This run uses the ASAP7 PDK with modified .lib files. The gates' delay, capacitance and power values were changed, so the results differ from those of the original ASAP7. The other PDK files (.lef, .gds, wire RC) are unchanged.

File: src/rtl/otter_ex_unit.sv
// OTTER RV32I execute stage: operand select, ALU, branch compare, target generation,
// PC-source select and the EX/MEM result register.
module otter_ex_unit (
    input  logic        CLK,
    input  logic        RST,
    input  logic        STALL,
    input  logic        FLUSH,
    input  logic [6:0]  OPCODE,
    input  logic [2:0]  FUNCT3,
    input  logic [3:0]  ALU_FUN,
    input  logic        ALU_SRC_A,
    input  logic [1:0]  ALU_SRC_B,
    input  logic [31:0] RS1,
    input  logic [31:0] RS2,
    input  logic [31:0] IMM,
    input  logic [31:0] PC,
    output logic [31:0] ALU_RESULT,
    output logic        BR_EQ,
    output logic        BR_LT,
    output logic        BR_LTU,
    output logic [31:0] JAL,
    output logic [31:0] JALR,
    output logic [31:0] BRANCH,
    output logic [2:0]  PC_SOURCE,
    output logic [31:0] RESULT_Q,
    output logic        VALID_Q
);

    localparam logic [6:0] OpJal    = 7'b1101111;
    localparam logic [6:0] OpJalr   = 7'b1100111;
    localparam logic [6:0] OpBranch = 7'b1100011;

    localparam logic [2:0] PcSrcNext   = 3'd0;
    localparam logic [2:0] PcSrcJalr   = 3'd1;
    localparam logic [2:0] PcSrcBranch = 3'd2;
    localparam logic [2:0] PcSrcJal    = 3'd3;

    logic [31:0] src_a;
    logic [31:0] src_b;
    logic [4:0]  shamt;
    logic        br_taken;
    logic [31:0] result_d;
    logic        valid_d;

    always_comb begin
        src_a = ALU_SRC_A ? IMM : RS1;
        case (ALU_SRC_B)
            2'd0:    src_b = RS2;
            2'd1:    src_b = IMM;
            2'd2:    src_b = IMM;
            default: src_b = PC;
        endcase
    end

    assign shamt = src_b[4:0];

    always_comb begin
        ALU_RESULT = 32'h0;
        case (ALU_FUN)
            4'b0000: ALU_RESULT = src_a + src_b;
            4'b1000: ALU_RESULT = src_a - src_b;
            4'b0001: ALU_RESULT = src_a << shamt;
            4'b0010: ALU_RESULT = {31'h0, $signed(src_a) < $signed(src_b)};
            4'b0011: ALU_RESULT = {31'h0, src_a < src_b};
            4'b0100: ALU_RESULT = src_a ^ src_b;
            4'b0101: ALU_RESULT = src_a >> shamt;
            4'b1101: ALU_RESULT = $signed(src_a) >>> shamt;
            4'b0110: ALU_RESULT = src_a | src_b;
            4'b0111: ALU_RESULT = src_a & src_b;
            4'b1001: ALU_RESULT = src_a;
            default: ALU_RESULT = 32'h0;
        endcase
    end

    assign BR_EQ  = (RS1 == RS2);
    assign BR_LT  = ($signed(RS1) < $signed(RS2));
    assign BR_LTU = (RS1 < RS2);

    assign JAL    = PC + IMM;
    assign BRANCH = PC + IMM;
    assign JALR   = (RS1 + IMM) & 32'hFFFF_FFFE;

    always_comb begin
        br_taken = 1'b0;
        case (FUNCT3)
            3'b000:  br_taken = BR_EQ;
            3'b001:  br_taken = !BR_EQ;
            3'b100:  br_taken = BR_LT;
            3'b101:  br_taken = !BR_LT;
            3'b110:  br_taken = BR_LTU;
            3'b111:  br_taken = !BR_LTU;
            default: br_taken = 1'b0;
        endcase
    end

    // A squashed instruction must never redirect fetch; targets stay live regardless.
    always_comb begin
        PC_SOURCE = PcSrcNext;
        if (!FLUSH) begin
            case (OPCODE)
                OpJal:    PC_SOURCE = PcSrcJal;
                OpJalr:   PC_SOURCE = PcSrcJalr;
                OpBranch: PC_SOURCE = br_taken ? PcSrcBranch : PcSrcNext;
                default:  PC_SOURCE = PcSrcNext;
            endcase
        end
    end

    always_comb begin
        result_d = ALU_RESULT;
        valid_d  = !FLUSH;
        if (STALL) begin
            result_d = 32'h0;
            valid_d  = 1'b0;
        end
    end

    always_ff @(posedge CLK) begin
        if (RST) begin
            RESULT_Q <= 32'h0;
            VALID_Q  <= 1'b0;
        end else begin
            RESULT_Q <= result_d;
            VALID_Q  <= valid_d;
        end
    end

endmodule

File: config.mk
export PLATFORM = asap7
export DESIGN_NAME = otter_ex_unit
export DESIGN_NICKNAME = d
export VERILOG_FILES = /design/src/rtl/otter_ex_unit.sv
export SDC_FILE = /design/constraint.sdc
export NUM_CORES = 1
export LEC_CHECK = 0
export BUFFER_PORTS_ARGS = -buffer_cell BUFx3_ASAP7_75t_R
export CAP_MARGIN = 5
export CORE_ASPECT_RATIO = 1.2
export CORE_MARGIN = 1.5
export CORE_UTILIZATION = 60
export CORNER = TC
export DETAILED_ROUTE_END_ITERATION = 8
export PLACE_DENSITY = 0.85
export SLEW_MARGIN = 0
export SYNTH_ARGS = -nofsm -noshare
export SYNTH_HDL_FRONTEND = slang
export SYNTH_SLANG_ARGS = --single-unit
export TC_NLDM_LIB_FILES = /design/modified/asap7sc7p5t_AO_RVT_TT_nldm_211120.lib /design/modified/asap7sc7p5t_INVBUF_RVT_TT_nldm_220122.lib /design/modified/asap7sc7p5t_OA_RVT_TT_nldm_211120.lib /design/modified/asap7sc7p5t_SIMPLE_RVT_TT_nldm_211120.lib /design/modified/asap7sc7p5t_SEQ_RVT_TT_nldm_220123.lib
File: constraint.sdc
# times in ps, capacitances in fF
create_clock -name CLK -period 4960 [get_ports CLK]
set_input_delay 1488 -clock CLK [delete_from_list [all_inputs] [get_ports CLK]]
set_output_delay 1488 -clock CLK [all_outputs]
set_load 5 [all_outputs]
File: asap7_excerpts/config.mk
# Some lines of asap7/config.mk
# A value set with ?= is a default, which the design's own settings replace.
export DONT_USE_CELLS          = *x1p*_ASAP7* *xp*_ASAP7*
export DONT_USE_CELLS          += SDF* ICG*
export IO_PLACER_H             ?= M4
export IO_PLACER_V             ?= M5
export MIN_ROUTING_LAYER       ?= M2
export MIN_CLK_ROUTING_LAYER   ?= M4
export MAX_ROUTING_LAYER       ?= M7
File: asap7_excerpts/tech.lef
# Some lines of asap7/lef/asap7_tech_1x_201209.lef
LAYER M2
  TYPE ROUTING ;
  DIRECTION HORIZONTAL ;
  WIDTH 0.018 ;
  PITCH 0.045 0.036 ;
END M2
LAYER M3
  TYPE ROUTING ;
  DIRECTION VERTICAL ;
  PITCH 0.036 ;
  WIDTH 0.018 ;
END M3
LAYER M4
  TYPE ROUTING ;
  DIRECTION HORIZONTAL ;
  PITCH 0.048 ;
  WIDTH 0.024 ;
END M4
LAYER M5
  TYPE ROUTING ;
  DIRECTION VERTICAL ;
  PITCH 0.048 ;
  WIDTH 0.024 ;
END M5
LAYER M6
  TYPE ROUTING ;
  DIRECTION HORIZONTAL ;
  PITCH 0.064 ;
  WIDTH 0.032 ;
END M6
LAYER M7
  TYPE ROUTING ;
  DIRECTION VERTICAL ;
  PITCH 0.064 ;
  WIDTH 0.032 ;
  TYPE ROUTING ;
  DIRECTION VERTICAL ;
END M7
# Some lines of asap7/lef/asap7sc7p5t_28_R_1x_220121a.lef
SITE asap7sc7p5t
  CLASS CORE ;
  SIZE 0.054 BY 0.270 ;
END asap7sc7p5t
File: asap7_excerpts/setRC.tcl
# Some lines of asap7/setRC.tcl
# Resistance in kohm and capacitance in fF, per um of wire. Final timing uses extracted values instead.
set_layer_rc -layer M2 -resistance 4.62311E-02 -capacitance 1.84542E-01
set_layer_rc -layer M3 -resistance 3.63251E-02 -capacitance 1.53955E-01
set_layer_rc -layer M4 -resistance 2.03083E-02 -capacitance 1.89434E-01
set_layer_rc -layer M5 -resistance 1.93005E-02 -capacitance 1.71593E-01
set_layer_rc -layer M6 -resistance 1.18619E-02 -capacitance 1.76146E-01
set_layer_rc -layer M7 -resistance 1.25311E-02 -capacitance 1.47030E-01
set_wire_rc -signal -resistance 3.23151E-02 -capacitance 1.73323E-01
set_wire_rc -clock -resistance 5.13971E-02 -capacitance 1.44549E-01
File: asap7_excerpts/modified/cells.lib
/* modified .lib: these are not the original PDK's values */
/* An excerpt, not the whole library; the values are the modified ones that the flow read. It holds,
   for a selection of cell families, the type with the most total area after synthesis of run 1.
   Some cells of the worst setup path after synthesis of run 1 are included. Delay tables are given
   for some arcs of that path, cut to the rows and columns near its slews and loads. Where several
   tables fit an arc's edges, the slowest sets its delay; tables that set no delay on this path are
   left out. The other tables are samples, cut to their first index points. All files have the units
   and conditions of the first. Other cells, attributes and tables are omitted. */
/* /design/modified/asap7sc7p5t_AO_RVT_TT_nldm_211120.lib (modified) */
library (asap7sc7p5t_AO_RVT_TT_nldm_211120) {
  delay_model : table_lookup;
  capacitive_load_unit (1,ff);
  leakage_power_unit : "1pW";
  time_unit : "1ps";
  voltage_unit : "1V";
  nom_voltage : 0.7;
  lu_table_template (delay_template_7x7_x1) {
    variable_1 : input_net_transition;
    variable_2 : total_output_net_capacitance;
  }
  power_lut_template (power_template_7x7_x1) {
    variable_1 : input_transition_time;
    variable_2 : total_output_net_capacitance;
  }
  cell (AO21x1_ASAP7_75t_R) {
    area : 0.08748;
    leakage_power () {
      value : 82.5064;
    }
    pin (Y) {
      direction : output;
      function : "(A1 * A2) + (B)";
      timing () {
        related_pin : "B";
        timing_sense : positive_unate;
        timing_type : combinational;
        when : "(!A1 * A2)";
        cell_fall (delay_template_7x7_x1) {
          index_1 ("5, 10, 20");
          index_2 ("1.44, 2.88, 5.76");
          values ( \
            "21.7137, 26.5064, 35.3079", \
            "22.85, 27.6398, 36.4465", \
            "25.1602, 29.9579, 38.7712" \
          );
        }
      }
      internal_power () {
        related_pin : "B";
        when : "(!A1 * !A2)";
        rise_power (power_template_7x7_x1) {
          index_1 ("5, 10");
          index_2 ("0.72, 1.44, 2.88");
          values ( \
            "0.102083, 0.106177, 0.109529", \
            "0.0978811, 0.101744, 0.10522" \
          );
        }
      }
    }
    pin (A1) {
      direction : input;
      capacitance : 0.489302;
    }
    pin (A2) {
      direction : input;
      capacitance : 0.501618;
    }
    pin (B) {
      direction : input;
      capacitance : 0.502249;
    }
  }
}
/* /design/modified/asap7sc7p5t_INVBUF_RVT_TT_nldm_220122.lib (modified) */
library (asap7sc7p5t_INVBUF_RVT_TT_nldm_211120) {
  lu_table_template (delay_template_7x7_x1) {
    variable_1 : input_net_transition;
    variable_2 : total_output_net_capacitance;
  }
  cell (BUFx2_ASAP7_75t_R) {
    area : 0.0729;
    leakage_power () {
      value : 77.7628;
    }
    pin (Y) {
      direction : output;
      function : "A";
      timing () {
        related_pin : "A";
        timing_sense : positive_unate;
        timing_type : combinational;
        cell_rise (delay_template_7x7_x1) {
          index_1 ("10, 20, 40, 80");
          index_2 ("5.76, 11.52");
          values ( \
            "35.4761, 49.8605", \
            "39.4189, 53.7999", \
            "46.4036, 60.8461", \
            "55.7688, 70.2889" \
          );
        }
      }
    }
    pin (A) {
      direction : input;
      capacitance : 0.566336;
    }
  }
  cell (INVx1_ASAP7_75t_R) {
    area : 0.04374;
    leakage_power () {
      value : 59.8558;
    }
    pin (Y) {
      direction : output;
      function : "!A";
      timing () {
        related_pin : "A";
        timing_sense : negative_unate;
        timing_type : combinational;
        cell_rise (delay_template_7x7_x1) {
          index_1 ("5, 10");
          index_2 ("0.72, 1.44, 2.88");
          values ( \
            "7.25251, 10.3333, 16.3543", \
            "9.13433, 12.1967, 18.1785" \
          );
        }
      }
    }
    pin (A) {
      direction : input;
      capacitance : 0.762511;
    }
  }
}
/* /design/modified/asap7sc7p5t_OA_RVT_TT_nldm_211120.lib (modified) */
library (asap7sc7p5t_OA_RVT_TT_nldm_211120) {
  lu_table_template (delay_template_7x7_x1) {
    variable_1 : input_net_transition;
    variable_2 : total_output_net_capacitance;
  }
  cell (OA21x2_ASAP7_75t_R) {
    area : 0.10206;
    leakage_power () {
      value : 128.032;
    }
    pin (Y) {
      direction : output;
      function : "(A1 * B) + (A2 * B)";
    }
    pin (A1) {
      direction : input;
      capacitance : 0.732183;
    }
    pin (A2) {
      direction : input;
      capacitance : 0.772056;
    }
    pin (B) {
      direction : input;
      capacitance : 0.755903;
    }
  }
  cell (OA31x2_ASAP7_75t_R) {
    area : 0.2187;
    pin (Y) {
      direction : output;
      function : "(A1 * B1) + (A2 * B1) + (A3 * B1)";
      timing () {
        related_pin : "A3";
        timing_sense : positive_unate;
        timing_type : combinational;
        cell_fall (delay_template_7x7_x1) {
          index_1 ("10, 20");
          index_2 ("2.88, 5.76");
          values ( \
            "35.5919, 42.8639", \
            "39.1277, 46.4042" \
          );
        }
      }
    }
    pin (A1) {
      direction : input;
      capacitance : 1.16392;
    }
    pin (A2) {
      direction : input;
      capacitance : 1.16994;
    }
    pin (A3) {
      direction : input;
      capacitance : 1.404;
    }
    pin (B1) {
      direction : input;
      capacitance : 0.662376;
    }
  }
}
/* /design/modified/asap7sc7p5t_SIMPLE_RVT_TT_nldm_211120.lib (modified) */
library (asap7sc7p5t_SIMPLE_RVT_TT_nldm_211120) {
  lu_table_template (delay_template_7x7_x1) {
    variable_1 : input_net_transition;
    variable_2 : total_output_net_capacitance;
  }
  power_lut_template (power_template_7x7_x1) {
    variable_1 : input_transition_time;
    variable_2 : total_output_net_capacitance;
  }
  cell (AND2x2_ASAP7_75t_R) {
    area : 0.08748;
    leakage_power () {
      value : 125.82;
    }
    pin (Y) {
      direction : output;
      function : "(A * B)";
      timing () {
        related_pin : "A";
        timing_sense : positive_unate;
        timing_type : combinational;
        cell_rise (delay_template_7x7_x1) {
          index_1 ("5, 10, 20");
          index_2 ("1.44, 2.88, 5.76");
          values ( \
            "27.274, 32.3033, 41.0413", \
            "28.9741, 33.9883, 42.7599", \
            "32.2144, 37.2199, 45.9691" \
          );
        }
      }
      internal_power () {
        related_pin : "B";
        rise_power (power_template_7x7_x1) {
          index_1 ("5, 10, 20");
          index_2 ("1.44, 2.88, 5.76");
          values ( \
            "0.171595, 0.179364, 0.187318", \
            "0.168281, 0.175964, 0.184101", \
            "0.162311, 0.16677, 0.173866" \
          );
        }
      }
    }
    pin (A) {
      direction : input;
      capacitance : 0.570325;
    }
    pin (B) {
      direction : input;
      capacitance : 0.62106;
    }
  }
  cell (FAx1_ASAP7_75t_R) {
    area : 0.20412;
    pin (CON) {
      direction : output;
      function : "(!A * !B) + (!A * !CI) + (!B * !CI)";
      timing () {
        related_pin : "A";
        timing_sense : negative_unate;
        timing_type : combinational;
        when : "(B * !CI)";
        cell_rise (delay_template_7x7_x1) {
          index_1 ("10, 20, 40");
          index_2 ("1.44, 2.88");
          values ( \
            "28.9457, 41.1744", \
            "32.0655, 44.3429", \
            "37.8987, 50.2413" \
          );
        }
      }
    }
    pin (SN) {
      direction : output;
      function : "(A * B * !CI) + (A * !B * CI) + (!A * B * CI) + (!A * !B * !CI)";
    }
    pin (A) {
      direction : input;
      capacitance : 2.101;
    }
    pin (B) {
      direction : input;
      capacitance : 2.29622;
    }
    pin (CI) {
      direction : input;
      capacitance : 1.71863;
    }
  }
  cell (MAJx2_ASAP7_75t_R) {
    area : 0.13122;
    leakage_power () {
      value : 143.548;
    }
    pin (Y) {
      direction : output;
      function : "(A * B) + (A * C) + (B * C)";
    }
    pin (A) {
      direction : input;
      capacitance : 0.687261;
    }
    pin (B) {
      direction : input;
      capacitance : 1.29687;
    }
    pin (C) {
      direction : input;
      capacitance : 1.10286;
    }
  }
  cell (NAND2x1_ASAP7_75t_R) {
    area : 0.08748;
    leakage_power () {
      value : 62.9525;
    }
    pin (Y) {
      direction : output;
      function : "(!A) + (!B)";
      timing () {
        related_pin : "A";
        timing_sense : negative_unate;
        timing_type : combinational;
        cell_fall (delay_template_7x7_x1) {
          index_1 ("40, 80");
          index_2 ("1.44, 2.88");
          values ( \
            "17.1246, 22.5825", \
            "21.5385, 28.5235" \
          );
        }
      }
    }
    pin (A) {
      direction : input;
      capacitance : 1.0991;
    }
    pin (B) {
      direction : input;
      capacitance : 1.09927;
    }
  }
  cell (NOR2x1_ASAP7_75t_R) {
    area : 0.08748;
    leakage_power () {
      value : 59.9058;
    }
    pin (Y) {
      direction : output;
      function : "(!A * !B)";
      timing () {
        related_pin : "A";
        timing_sense : negative_unate;
        timing_type : combinational;
        cell_rise (delay_template_7x7_x1) {
          index_1 ("5, 10, 20");
          index_2 ("0.72, 1.44");
          values ( \
            "9.30614, 12.1194", \
            "10.8138, 13.6492", \
            "13.2076, 16.3627" \
          );
        }
      }
    }
    pin (A) {
      direction : input;
      capacitance : 0.931265;
    }
    pin (B) {
      direction : input;
      capacitance : 0.945977;
    }
  }
  cell (OR3x1_ASAP7_75t_R) {
    area : 0.08748;
    leakage_power () {
      value : 63.2234;
    }
    pin (Y) {
      direction : output;
      function : "(A) + (B) + (C)";
      timing () {
        related_pin : "C";
        timing_sense : positive_unate;
        timing_type : combinational;
        cell_fall (delay_template_7x7_x1) {
          index_1 ("5, 10, 20");
          index_2 ("2.88, 5.76");
          values ( \
            "57.715, 73.5658", \
            "59.4763, 75.2806", \
            "62.647, 78.5029" \
          );
        }
      }
    }
    pin (A) {
      direction : input;
      capacitance : 0.668405;
    }
    pin (B) {
      direction : input;
      capacitance : 0.62496;
    }
    pin (C) {
      direction : input;
      capacitance : 0.625283;
    }
  }
  cell (TIELOx1_ASAP7_75t_R) {
    area : 0.04374;
    leakage_power () {
      value : 1.6887;
    }
    pin (L) {
      direction : output;
      function : "0";
    }
  }
  cell (XNOR2x1_ASAP7_75t_R) {
    area : 0.17496;
    pin (Y) {
      direction : output;
      function : "(A * B) + (!A * !B)";
      timing () {
        related_pin : "A";
        timing_sense : positive_unate;
        timing_type : combinational;
        when : "B";
        cell_rise (delay_template_7x7_x1) {
          index_1 ("10, 20, 40");
          index_2 ("2.88, 5.76");
          values ( \
            "38.0204, 47.1948", \
            "42.5848, 51.6382", \
            "50.371, 59.483" \
          );
        }
      }
    }
    pin (A) {
      direction : input;
      capacitance : 1.48917;
    }
    pin (B) {
      direction : input;
      capacitance : 1.48602;
    }
  }
  cell (XNOR2x2_ASAP7_75t_R) {
    area : 0.16038;
    leakage_power () {
      value : 222.345;
    }
    pin (Y) {
      direction : output;
      function : "(A * B) + (!A * !B)";
      internal_power () {
        related_pin : "B";
        when : "!A";
        rise_power (power_template_7x7_x1) {
          index_1 ("5, 10, 20");
          index_2 ("1.44, 2.88");
          values ( \
            "0.886341, 0.900527", \
            "0.879175, 0.892773", \
            "0.868623, 0.882221" \
          );
        }
      }
    }
    pin (A) {
      direction : input;
      capacitance : 0.953202;
    }
    pin (B) {
      direction : input;
      capacitance : 0.921541;
    }
  }
}
/* /design/modified/asap7sc7p5t_SEQ_RVT_TT_nldm_220123.lib (modified) */
library (asap7sc7p5t_SEQ_RVT_TT_nldm_220123) {
  lu_table_template (delay_template_7x7) {
    variable_1 : input_net_transition;
    variable_2 : total_output_net_capacitance;
  }
  cell (DFFHQNx1_ASAP7_75t_R) {
    area : 0.2916;
    leakage_power () {
      value : 261.9;
    }
    pin (QN) {
      direction : output;
      function : "IQN";
      timing () {
        related_pin : "CLK";
        timing_sense : non_unate;
        timing_type : rising_edge;
        cell_rise (delay_template_7x7) {
          index_1 ("5, 10, 20");
          index_2 ("0.72, 1.44");
          values ( \
            "45.9479, 50.7233", \
            "47.6391, 52.4199", \
            "50.8322, 55.6144" \
          );
        }
      }
    }
    pin (CLK) {
      direction : input;
      capacitance : 0.493725;
    }
    pin (D) {
      direction : input;
      capacitance : 0.581175;
    }
    ff (IQN,IQNN) {
      clocked_on : "CLK";
      next_state : "!D";
    }
  }
}
# results with the modified .lib
=== Word-level counts from Yosys, hierarchy flattened ===
Cells that the tools add are included.

* Register bits after elaboration: 33
* Input bits: 149
* Output and inout port bits: 167
* Logic and storage cells: 53

* $add $sub $neg: 4
* $lt $le $gt $ge: 4
* Equality and inequality tests: 21
* Shift-type cells: 3
* Multiplexer cells: 7
* Bitwise operators: 3
* Reductions and logical operators: 9

{| class="wikitable"
|+ Operators by type and width
! operator !! count
|-
| $pmux W32 S11 || 1
|-
| $lt A32 B32 Y1 || 4
|-
| $add A32 B32 Y32 || 3
|-
| $pmux W32 S2 || 1
|-
| $and A32 B32 Y32 || 1
|-
| $eq A32 B32 Y1 || 1
|-
| $mux W32 || 1
|-
| $or A32 B32 Y32 || 1
|-
| $shl A32 B5 Y32 || 1
|-
| $shr A32 B5 Y32 || 1
|-
| $sshr A32 B5 Y32 || 1
|-
| $sub A32 B32 Y32 || 1
|-
| $xor A32 B32 Y32 || 1
|-
| $eq A7 B7 Y1 const B || 3
|-
| $eq A4 B3 Y1 const B || 4
|-
| $eq A3 B3 Y1 const B || 4
|-
| $eq A4 B4 Y1 const B || 3
|-
| $eq A4 B2 Y1 const B || 2
|-
| $pmux W1 S6 || 1
|-
| $pmux W2 S3 || 1
|-
| $eq A4 B1 Y1 const B || 1
|-
| $logic_not A1 Y1 || 4
|-
| $logic_not A4 Y1 || 1
|-
| $mux W2 || 2
|-
| other kinds (6) || 7
|}

=== Longest topological paths before layout ===
Gate-level depths: netlist of run 1.

* Depth after elaboration: 6
* Gate-level depth with buffers: 18
* Depth with buffers taken out: 14

=== Worst setup path after synthesis of run 1 ===
OpenSTA, ideal clock, no wires.

* Path type: input to output
* Start point: in ALU_SRC_B[1]
* End point: out ALU_RESULT[28]
* Data arrival time: 2167.8 ps
* Required time: 3472.0 ps
* Path slack: 1304.2 ps
* Stages on the path: 17
* Path buffers: 5
* Path through: BUFx6f -> XNOR2x1 -> BUFx6f -> OA222x2 -> BUFx2 -> BUFx2 -> BUFx2 -> NAND2x1 -> FAx1 -> MAJx2 -> MAJx2 -> AOI211x1 -> OA21x2 -> OA31x2 -> OA211x2 -> AO21x1 -> OR3x1

* Cells in the longest elaborated chain, start to end: 5
* Elaborated cells on any way between the ends: 14
* Classes of those cells: add/sub (2); eq/ne (2); shift (3); mux (2); bitwise (3); reduce/logical (2)

{| class="wikitable"
|+ Ends and longest elaborated chain
! element !! line !! source
|-
| start, declared || 12 || <nowiki>input logic [1:0] ALU_SRC_B,</nowiki>
|-
| $eq A2 B2 Y1 / $eq A2 B1 Y1 (equally long branches) || 47 || <nowiki>case (ALU_SRC_B)</nowiki>
|-
| $reduce_or A2 Y1 (no line) || -- ||
|-
| $pmux W32 S2 (*) || 47 ||
|-
| $sub A32 B32 Y32, or another cell as far along || 61 || <nowiki>4'b1000: ALU_RESULT = src_a - src_b;</nowiki>
|-
| $pmux W32 S11 (*) || 59 || <nowiki>case (ALU_FUN)</nowiki>
|-
| end, declared || 17 || <nowiki>output logic [31:0] ALU_RESULT,</nowiki>
|}

Mark *: on every way between the ends. The rest lies on a longest branch, timed or not.

=== Worst setup path in the final report of run 1 ===
* Start point: in ALU_SRC_B[0]
* End point: out ALU_RESULT[25]

Same word-level chain as after synthesis.

=== The excerpt's cells in the synthesized netlist of run 1 ===
{| class="wikitable"
|+ Instances and area
! cell !! count !! total area (µm²)
|-
| AND2x2 || 297 || 25.982
|-
| AO21x1 || 268 || 23.445
|-
| XNOR2x2 || 123 || 19.727
|-
| MAJx2 || 142 || 18.633
|-
| BUFx2 || 238 || 17.350
|-
| OR3x1 || 136 || 11.897
|-
| OA21x2 || 104 || 10.614
|-
| DFFHQNx1 || 33 || 9.623
|-
| INVx1 || 170 || 7.436
|-
| NAND2x1 || 70 || 6.124
|-
| NOR2x1 || 45 || 3.937
|-
| OA31x2 || 18 || 3.937
|-
| FAx1 || 6 || 1.225
|-
| XNOR2x1 || 3 || 0.525
|-
| TIELOx1 || 1 || 0.044
|-
| other types (28) || 822 || 105.413
|-
| total || 2476 || 265.910
|}

=== Cell delays on the worst setup path before layout of run 1 ===
OpenSTA, ideal clock, no wires.

* Path type: input to output
* Arrival at the input port: 1488.0 ps

{| class="wikitable"
|+ Arc by arc
! cell !! pins !! edge in and out !! input slew (ps) !! fanout !! output load (fF) !! cell delay (ps) !! arrival at the output (ps)
|-
| BUFx6f || A -> Y || rise -> rise || 0.0 || 9 || 7.77 || 21.1 || 1509.1
|-
| XNOR2x1 || A -> Y || rise -> rise || 19.6 || 4 || 3.97 || 45.8 || 1554.9
|-
| BUFx6f || A -> Y || rise -> rise || 61.0 || 10 || 7.11 || 39.8 || 1594.7
|-
| OA222x2 || A2 -> Y || rise -> rise || 20.4 || 5 || 2.79 || 51.7 || 1646.4
|-
| BUFx2 || A -> Y || rise -> rise || 27.2 || 10 || 6.96 || 44.9 || 1691.4
|-
| BUFx2 || A -> Y || rise -> rise || 42.8 || 10 || 7.27 || 50.8 || 1742.2
|-
| BUFx2 || A -> Y || rise -> rise || 44.9 || 10 || 6.57 || 49.6 || 1791.8
|-
| NAND2x1 || A -> Y || rise -> fall || 41.2 || 2 || 2.60 || 21.7 || 1813.5
|-
| FAx1 || A -> CON || fall -> rise || 26.5 || 2 || 1.51 || 34.6 || 1848.0
|-
| MAJx2 || A -> Y || rise -> rise || 55.9 || 1 || 1.10 || 37.5 || 1885.5
|-
| MAJx2 || C -> Y || rise -> rise || 13.7 || 5 || 3.37 || 32.5 || 1918.0
|-
| AOI211x1 || A1 -> Y || rise -> fall || 23.5 || 3 || 2.61 || 27.1 || 1945.1
|-
| OA21x2 || A1 -> Y || fall -> fall || 41.4 || 2 || 2.22 || 43.0 || 1988.1
|-
| OA31x2 || A3 -> Y || fall -> fall || 18.2 || 3 || 2.91 || 38.6 || 2026.7
|-
| OA211x2 || A1 -> Y || fall -> fall || 23.0 || 1 || 0.50 || 41.8 || 2068.5
|-
| AO21x1 || B -> Y || fall -> fall || 15.5 || 2 || 2.03 || 26.1 || 2094.6
|-
| OR3x1 || C -> Y || fall -> fall || 16.6 || 1 || 5.00 || 73.2 || 2167.8
|}

* Data arrival time: 2167.8 ps
* Required time: 3472.0 ps
* Path slack: 1304.2 ps

# results with the modified .lib
==> flow_summary.ini, run 1 <==
[die]
coreArea_sq_um = 435
num_io_pins = 316
initial_core_util_pct = 61.2
fp.dieW_um = 22.2
fp.dieH_um = 26.1
dieArea_sq_um = 579
std_cell_rows = 84

[global_route]
gr-usage-all-layers_pct = 16.9
grt_max_degree = 68
grt_pass1_wl_mm = 12.5
grt_pass1_vias = 22700
grt_overflow = 0

[drt]
drcViolationCount = 0
ant_nets = 0
wl_per_cell_um = 3.15
viasPerCell = 9.48
routed_wl_mm = 8.60
wl_m4_mm = 1.68
num_vias = 25900
firstDrtPassIters = 6
m3_length_mm = 3.86
drt_iter0_markers = 712
m2Wirelength_mm = 2.41

[clock_network]
clockRootBuffer = BUFx8
cts_tree = built
cts_sinks = 33
clk_pin_slew_worst_paths_ps = 18
clk_path_buf_depth = 2
cts_setup_buffers = 0
postCtsHoldBufs = 0
h-tree-depth = 2
cts-buffers-inserted = 5
post_cts_resized = 0

[setup_path]
path_cells = BUFx3 > OR2x2 > OA222x2 > BUFx3 > AND2x2 > AO32x1 > OA211x2 > AO221x1 > OR4x1 > OR5x1 > OA21x2 > BUFx3
crit_family = simple AND/OR/NAND/NOR gates
critPathMostFrequentCell = BUFx3
cp_slowest_cell = OR2x2
cpPeakStageDelay_ps = 105
critPathKind = primary input to output pin
path_max_fanout = 67
start_kind = primary input
crit_arrival_ps = 2262
crit_path_end_kind = output pin
critical_path_buf_inv_count = 3
required_ps = 3472

[cells_and_area]
final_common_cell = BUFx3
syn_to_final_growth_pct = 5.96
seq_area_sq_um = 9.62
drive_above_1_share_pct = 52.5
layout_common_cells = BUFx3 (327), AND2x2 (297), AO21x1 (268)
fin_nets = 2715
nFillCells = 2318
n_antenna_cell = 0
multiInputGateArea_sq_um = 230

[synthesis]
synth_area_sq_um = 266
ys_types = 43
yosysWarnings = 1
synth_area_per_cell_sq_um = 0.107
syn_inst = 2476
ys_ff_latch = 33
yosys_most_used_dff = DFFHQNx1
synthArstFlopShare_pct = 0
yosysSeqAreaShare_pct = 3.62

[timing]
tns_ps = 0
worstMarginPinSlew_ps = 262
timing.final.crit_share_pct = 75.6
min_period_ps = 3750
setup_viol = 0
hold_viol = 0
slew_viol_final = 0
hold_ws_ps = 1440
grt_setup_unrepaired = no
timing.fmax_mhz = 267
slew_headroom_pct = 18.3

[pwr]
p_sw_uw = 74.4
p_per_area_mw_per_mm2 = 567
p_leak_nw = 179
p_sw_share_pct = 46.6
seqPwrFrac_pct = 6.6
p_comb_share_pct = 89.3
power.internal_uw = 85.1
irDropWorstVdd_v = 0.000221
clockPowerShare_pct = 4.1

[placement]
dp_hpwl_mm = 7.18
place.gp.congestion = 0.673
numPortBuffers = 313

[worst_hold_path]
worstHoldPathType = primary input to register

[run]
cap_violations = 0

[outcome]
status = finished, final reports clean
area by class of cell:
cell class,instances,share of cell area (%)
multi-input cells,2021,81.6
repair buffers,327,10.2
flip-flops and latches,33,3.42
inverters,170,2.64
well taps,168,1.74
clock buffers,6,0.336
clock inverters,2,0.0414
tie cells,2,0.0310
per-stage QoR:
| stage | utilization, % | total power, mW | cells | setup slack (ps) | cell area [sq um] |
|---|---|---|---|---|---|
| 3_3_place_gp | 64.6 | 0.150 | 2721 | 1222 | 281 |
| 4_1_cts | 64.8 | 0.158 | 2729 | 1213 | 282 |
| 2_1_floorplan | - | 0.129 | 2477 | 1304 | 266 |
| 5_1_grt | 64.8 | 0.163 | 2729 | 1187 | 282 |
| 6_report | 64.8 | 0.160 | 2729 | 1210 | 282 |
| 3_5_place_dp | 64.6 | 0.151 | 2721 | 1214 | 281 |
kinds of logic (layout without fill, tap and decap cells):
logic type | after synthesis | count (layout) | share of synthesized area (%)
AOI/OAI and AO/OA | 800 | 800 | 36.6
xor gates and xnor gates | 225 | 225 | 13.6
adders and majority gates | 148 | 148 | 7.47
buffers and inverters | 421 | 505 | 9.86
DFF | 33 | 33 | 3.62
other | 1 | 2 | 0.0164
and+or+nand+nor | 848 | 848 | 28.8
synth_stat cells (all sizes together) (7+ instances only):
master  count  share of area [%]
AND2      297                9.8
AND3      138                4.5
AND4       48                1.8
AND5        8               0.35
AO21      268                8.8
AO211      15                1.3
AO22       36                1.8
AO221      72                3.9
AO222      19                1.3
AO31       15                1.3
AO32       30                1.3
AOI21      41                1.8
AOI211     19                1.3
BUF       251                7.1
DFFHQN     33                3.6
INV       170                2.8
MAJ       142                7.0
NAND2      70                2.3
NAND3       7               0.42
NOR2       45                1.5
NOR3        7               0.42
OA21      104                4.0
OA211      75                3.3
OA222      31                2.0
OA31       18                1.5
OAI21      24                1.1
OAI22      12               0.66
OR2        61                2.0
OR3       136                4.5
OR4        25               0.96
XNOR2     126                7.6
XOR2       99                6.0
power by group through the flow:
stage	logic (mW)	registers [mW]	clock network, mW
finish	0.143	0.0105	0.00655
global route	0.146	0.0105	0.00680
CTS	0.141	0.0105	0.00660
detailed placement	0.140	0.0109	0
global placement	0.139	0.0109	0
floorplan	0.118	0.0109	0
metal layers:
layer	vias to the layer above	global-route usage [%]	part of all wire, %
M1	9149	-	-
M2	13200	34.9	28
M3	3045	33.2	45
M4	483	7.58	20
M5	14	6.76	7.3
M6	2	0.0218	0.10
M7	-	0.194	0.13
state kept, by name, summed over array words and instances (netlist names):
signal    cells
VALID_Q       1
RESULT_Q     32
final timing paths:
kind	end	cells past startpoint	from	slack [ps]
worst min-delay path	RESULT_Q[21]	2	STALL	1440
worst max-delay path	ALU_RESULT[25]	12	ALU_SRC_B[0]	1210
Power figures use the tool's default switching activity.
==> run 2, diff against run 1 <==
Clock period 4960 ps to 3480 ps, I/O delays scaled along.
# results with the modified .lib
==> run 2 against run 1 <==
Sequential share of layout area about the same; cell area is essentially flat; power is 43% higher; non-clock buffer count stayed put; hold slack got worse by 440 ps; worst setup slack worse by 600 ps; first-iteration DRC count is 17% higher; sequential power is 43% higher; wire length fell by 0.24%; largest power group unchanged; highest routed layer unchanged.
==> flow_summary.ini, run 2 (synthesized netlist as in run 1, its figures left out) <==
[die]
fp.dieH_um = 26.1
coreArea_sq_um = 435
initial_core_util_pct = 61.2
fp.dieW_um = 22.2
std_cell_rows = 84
num_io_pins = 316
dieArea_sq_um = 579

[clock_network]
clockRootBuffer = BUFx8
cts_setup_buffers = 0
postCtsHoldBufs = 0
clk_path_buf_depth = 2
cts_tree = built
h-tree-depth = 2
clk_pin_slew_worst_paths_ps = 17
cts_sinks = 33
post_cts_resized = 0
cts-buffers-inserted = 5

[pwr]
power.internal_uw = 122
p_comb_share_pct = 89.1
irDropWorstVdd_v = 0.000264
p_per_area_mw_per_mm2 = 809
p_leak_nw = 179
seqPwrFrac_pct = 6.6
p_total_uw = 228
clockPowerShare_pct = 4.3
p_sw_uw = 106
p_sw_share_pct = 46.4

[global_route]
grt_pass1_wl_mm = 12.5
gr-usage-all-layers_pct = 16.9
grt_overflow = 0
grt_max_degree = 68
grt_pass1_vias = 22600

[cells_and_area]
syn_to_final_growth_pct = 6.00
nFillCells = 2337
drive_above_1_share_pct = 52.5
final_common_cell = BUFx3
largest_reg_flops = 32
reg_top3 = RESULT_Q: 32 flops, VALID_Q: 1 flops
fin_nets = 2715
layout_common_cells = BUFx3 (327), AND2x2 (297), AO21x1 (268)
n_antenna_cell = 0
top_register = RESULT_Q
final_cells = 2729

[drt]
viasPerCell = 9.46
ant_nets = 0
firstDrtPassIters = 5
drt_iter0_markers = 834
num_vias = 25800
routed_wl_mm = 8.58
wl_per_cell_um = 3.14
drcViolationCount = 0

[timing]
hold_viol = 0
timing.final.crit_share_pct = 82.5
tns_ps = 0
grt_setup_unrepaired = no
min_period_ps = 2873
worstMarginPinSlew_ps = 262
setup_viol = 0
timing.fmax_mhz = 348
slew_viol_final = 0
slew_headroom_pct = 18.1

[setup_path]
crit_end = ALU_RESULT[24]
critPathKind = primary input to output pin
required_ps = 2436
crit_arrival_ps = 1829
startpoint = ALU_SRC_B[0]
crit_path_end_kind = output pin
path_max_fanout = 67
start_kind = primary input

[placement]
numPortBuffers = 313
dp_hpwl_mm = 7.17
dp_cells = 2721
place.gp.congestion = 0.673

[outcome]
status = finished, final reports clean

[worst_hold_path]
worstHoldPathType = primary input to register

[run]
cap_violations = 0
==> run 2: changes by cell type in the layout (fill, tap and decap cells not counted), sizes merged <==
cell	delta
INV	-1
BUF	+1
==> run 2: routing by layer <==
| metal | global-route usage [%] | wire length [um] | up-vias |
|---|---|---|---|
| M1 | - | - | 9148 |
| M2 | 34.9 | 2390 | 13100 |
| M3 | 33.2 | 3900 | 3031 |
| M4 | 8.03 | 1700 | 479 |
| M5 | 6.43 | 574 | 24 |
| M6 | 0 | 9 | 4 |
| M7 | 0.107 | 7 | - |
==> run 2: cell type report <==
| type | instances | area, sq um | share of cell area (%) |
|---|---|---|---|
| tap | 168 | 4.90 | 1.74 |
| inverter | 170 | 7.45 | 2.64 |
| sequential | 33 | 9.62 | 3.41 |
| clock inverter | 1 | 0.0583 | 0.0207 |
| tie | 2 | 0.0875 | 0.0310 |
| timing repair buffer | 327 | 28.6 | 10.1 |
| clock buffer | 7 | 1.11 | 0.393 |
| multi-input combinational | 2021 | 230 | 81.6 |
==> run 2: power by group through the flow <==
stage	combinational [mW]	clock [mW]	sequential, mW
after global routing	0.207	0.0104	0.0150
after CTS	0.200	0.0101	0.0150
after detailed placement	0.200	0	0.0155
after floorplan	0.168	0	0.0155
after global placement	0.198	0	0.0155
final	0.203	0.00991	0.0150
==> run 2: through the flow <==
stage	hold WS [ps]	setup slack (ps)	instance area (sq um)	util (%)
2_1_floorplan	1039	712	266	-
3_3_place_gp	1059	628	281	64.6
3_5_place_dp	1061	616	281	64.6
4_1_cts	994	616	282	64.8
5_1_grt	995	594	282	64.8
6_report	996	607	282	64.8
==> run 2: worst min path at each step <==
stage | slack, ps | to | cells past startpoint | startpoint
3_5_place_dp | 1061 | RESULT_Q[21] | 2 | STALL
3_3_place_gp | 1059 | RESULT_Q[21] | 2 | STALL
5_1_grt | 995 | RESULT_Q[21] | 2 | STALL
4_1_cts | 994 | RESULT_Q[21] | 2 | STALL
6_report | 996 | RESULT_Q[21] | 2 | STALL
2_1_floorplan | 1039 | RESULT_Q[21] | 1 | STALL
==> run 2: critical path: stages <==
cell and delay, ps:
BUFx3 29, OR2x2 107, OA222x2 77, BUFx3 83
NAND2x1 68, FAx1 40, MAJx2 48, MAJx2 39
AO21x1 29, AO211x2 31, AO21x1 32, AND4x1 32
OR5x1 77, AND2x2 40, BUFx3 30
==> run 3, diff against run 2 <==
Settings changed: ABC_AREA set to 1, PLACE_DENSITY 0.85 to 0.83.
Clock period 3480 ps to 2730 ps, I/O delays scaled along.
# results with the modified .lib
==> run 3 against run 2 <==
Sequential cell count stayed put; critical path type unchanged; first-iteration DRC count is 59% lower; sequential share of layout area is 0.73 points lower; core utilization hardly changed; cell count is 42% higher; clock-buffer cell count is 1 lower; sequential power is 26% higher; cell area is 27% higher.
==> flow_summary.ini, run 3 <==
[clock_network]
cts-buffers-inserted = 5
h-tree-depth = 2
postCtsHoldBufs = 0
cts_tree = built
clk_pin_slew_worst_paths_ps = 19
post_cts_resized = 0
cts_setup_buffers = 0
cts_sinks = 33
clk_path_buf_depth = 2
clockRootBuffer = BUFx8

[synthesis]
yosys_most_used_dff = DFFHQNx1
synth_area_per_cell_sq_um = 0.0956
yosysWarnings = 1
ys_top_cells_by_count = INVx1 (684), AOI21x1 (628), NOR2x1 (624)
synthArstFlopShare_pct = 0
synth_area_sq_um = 336
syn_inst = 3516
yosysSeqAreaShare_pct = 2.86
synth_area_leaders = AOI21x1 (22%), NOR2x1 (16%), NAND2x1 (11%), INVx1 (8.9%), AO21x1 (6.2%)
yosysTopAreaCellShare_pct = 21.8
ys_types = 43
yosysMostFrequentCell = INVx1
ys_ff_latch = 33
synth_top_area_cell = AOI21x1

[die]
fp.dieH_um = 28.9
initial_core_util_pct = 60.8
coreArea_sq_um = 553
std_cell_rows = 95
num_io_pins = 316
fp.dieW_um = 24.6
dieArea_sq_um = 712

[setup_path]
crit_path_end_kind = output pin
crit_arrival_ps = 1644
critPathKind = primary input to output pin
start_kind = primary input
required_ps = 1911
path_max_fanout = 55

[drt]
drcViolationCount = 0
wl_m4_mm = 1.82
num_vias = 30100
top_layer = M7
wl_per_cell_um = 2.68
drt_iter0_markers = 338
m2Wirelength_mm = 3.03
ant_nets = 0
firstDrtPassIters = 5
m3_length_mm = 4.89
viasPerCell = 7.77
routed_wl_mm = 10.4

[cells_and_area]
syn_to_final_growth_pct = 6.53
largest_reg_flops = 32
drive_above_1_share_pct = 19.9
reg_top3 = RESULT_Q: 32 flops, VALID_Q: 1 flops
top_register = RESULT_Q
final_common_cell = INVx1
fin_nets = 3839
n_antenna_cell = 0
layout_common_cells = INVx1 (681), AOI21x1 (628), NOR2x1 (624)

[timing]
min_period_ps = 2463
timing.final.crit_share_pct = 90.2
hold_viol = 0
setup_ws_ps = 267
slew_viol_final = 0
tns_ps = 0
worstMarginPinSlew_ps = 299
grt_setup_unrepaired = no
setup_viol = 0
slew_headroom_pct = 6.64
timing.fmax_mhz = 406

[pwr]
p_leak_nw = 199
p_per_area_mw_per_mm2 = 844
irDropWorstVdd_v = 0.000596

[placement]
numPortBuffers = 313
pre_cts_ws_ps = 283
place.gp.congestion = 0.709
dp_hpwl_mm = 9.21

[run]
cap_violations = 0

[global_route]
gr-usage-all-layers_pct = 17.1
grt_pass1_wl_mm = 15.2
grt_overflow = 0
grt_pass1_vias = 26700
grt_max_degree = 85

[outcome]
status = finished, final reports clean

[worst_hold_path]
worstHoldPathType = primary input to register
run 3: changes by cell type in the layout (fill, tap and decap cells not counted), sizes merged, moves of 55 or more:
cell / before / now
NAND2: 70 / 437
AND3: 138 / 21
OR3: 136 / 5
AO221: 72 / 13
INV: 171 / 713
AND2: 297 / 100
MAJ: 142 / 20
XNOR2: 126 / 37
OR2: 61 / 6
NOR2: 45 / 670
OA211: 75 / 3
AOI21: 41 / 628
run 3: path summary, 6_finish.rpt:
kind	startpoint	end	slack [ps]	depth (start not counted)
worst max-delay path	ALU_SRC_B[1]	ALU_RESULT[17]	267	20
worst min-delay path	FLUSH	VALID_Q	776	2
run 3: routing by layer:
layer,GRT usage (%),vias up
M7,0.126,-
M6,0.0598,2
M5,6.40,4
M4,7.38,323
M3,34.4,2733
M2,34.9,15600
M1,-,11500
run 3: cells by family (layout without fill, tap and decap cells):
kind of cell / count (synthesis) / count (layout) / share of synthesized area [%]
DFF: 33 / 33 / 2.86
xor gates and xnor gates: 111 / 111 / 5.29
other: 1 / 2 / 0.0130
AOI/OAI and AO/OA: 1123 / 1123 / 38.9
and+or+nand+nor: 1343 / 1343 / 38.2
buffers and inverters: 879 / 1047 / 13.5
adders and majority gates: 26 / 26 / 1.14
run 3: area by class of cell:
class,count,area [sq um]
clock buffers,6,1.20
tie cells,2,0.0875
well taps,190,5.54
clock inverters,2,0.117
repair buffers,328,28.9
flip-flops and latches,33,9.62
fillers,3119,194
inverters,711,31.6
multi-input cells,2603,281
run 3: power breakdown:
| part | internal [mW] | leakage [nW] | switching, mW | total [mW] |
|---|---|---|---|---|
| clock network | 0.00897 | 1.09 | 0.00569 | 0.0147 |
| logic | 0.104 | 189 | 0.164 | 0.269 |
| registers | 0.0186 | 8.34 | 0.000254 | 0.0189 |
| total | 0.132 | 199 | 0.170 | 0.302 |
run 3: stage by stage:
step | power (mW) | cell area (sq um) | util, % | std cells | hold WS (ps)
floorplan | 0.238 | 336 | - | 3517 | 817
global placement | 0.283 | 357 | 64.6 | 3867 | 845
detailed placement | 0.285 | 357 | 64.6 | 3867 | 845
CTS | 0.299 | 358 | 64.8 | 3875 | 776
global route | 0.311 | 358 | 64.8 | 3875 | 777
finish | 0.302 | 358 | 64.8 | 3875 | 776
run 3: worst max-delay path, stage by stage:
cell and delay (ps):
BUFx3 57, NOR2x2 109, NOR2x2 95, NAND2x1 46
NAND2x1 38, BUFx3 109, NOR2x1 60, NOR2x1 40
NAND2x1 21, INVx1 16, AOI21x1 23, NOR2x1 23
NOR2x2 19, NOR2x1 14, NOR2x1 15, INVx1 13
AOI21x1 10, NAND2x1 22, NAND2x1 16, BUFx3 33
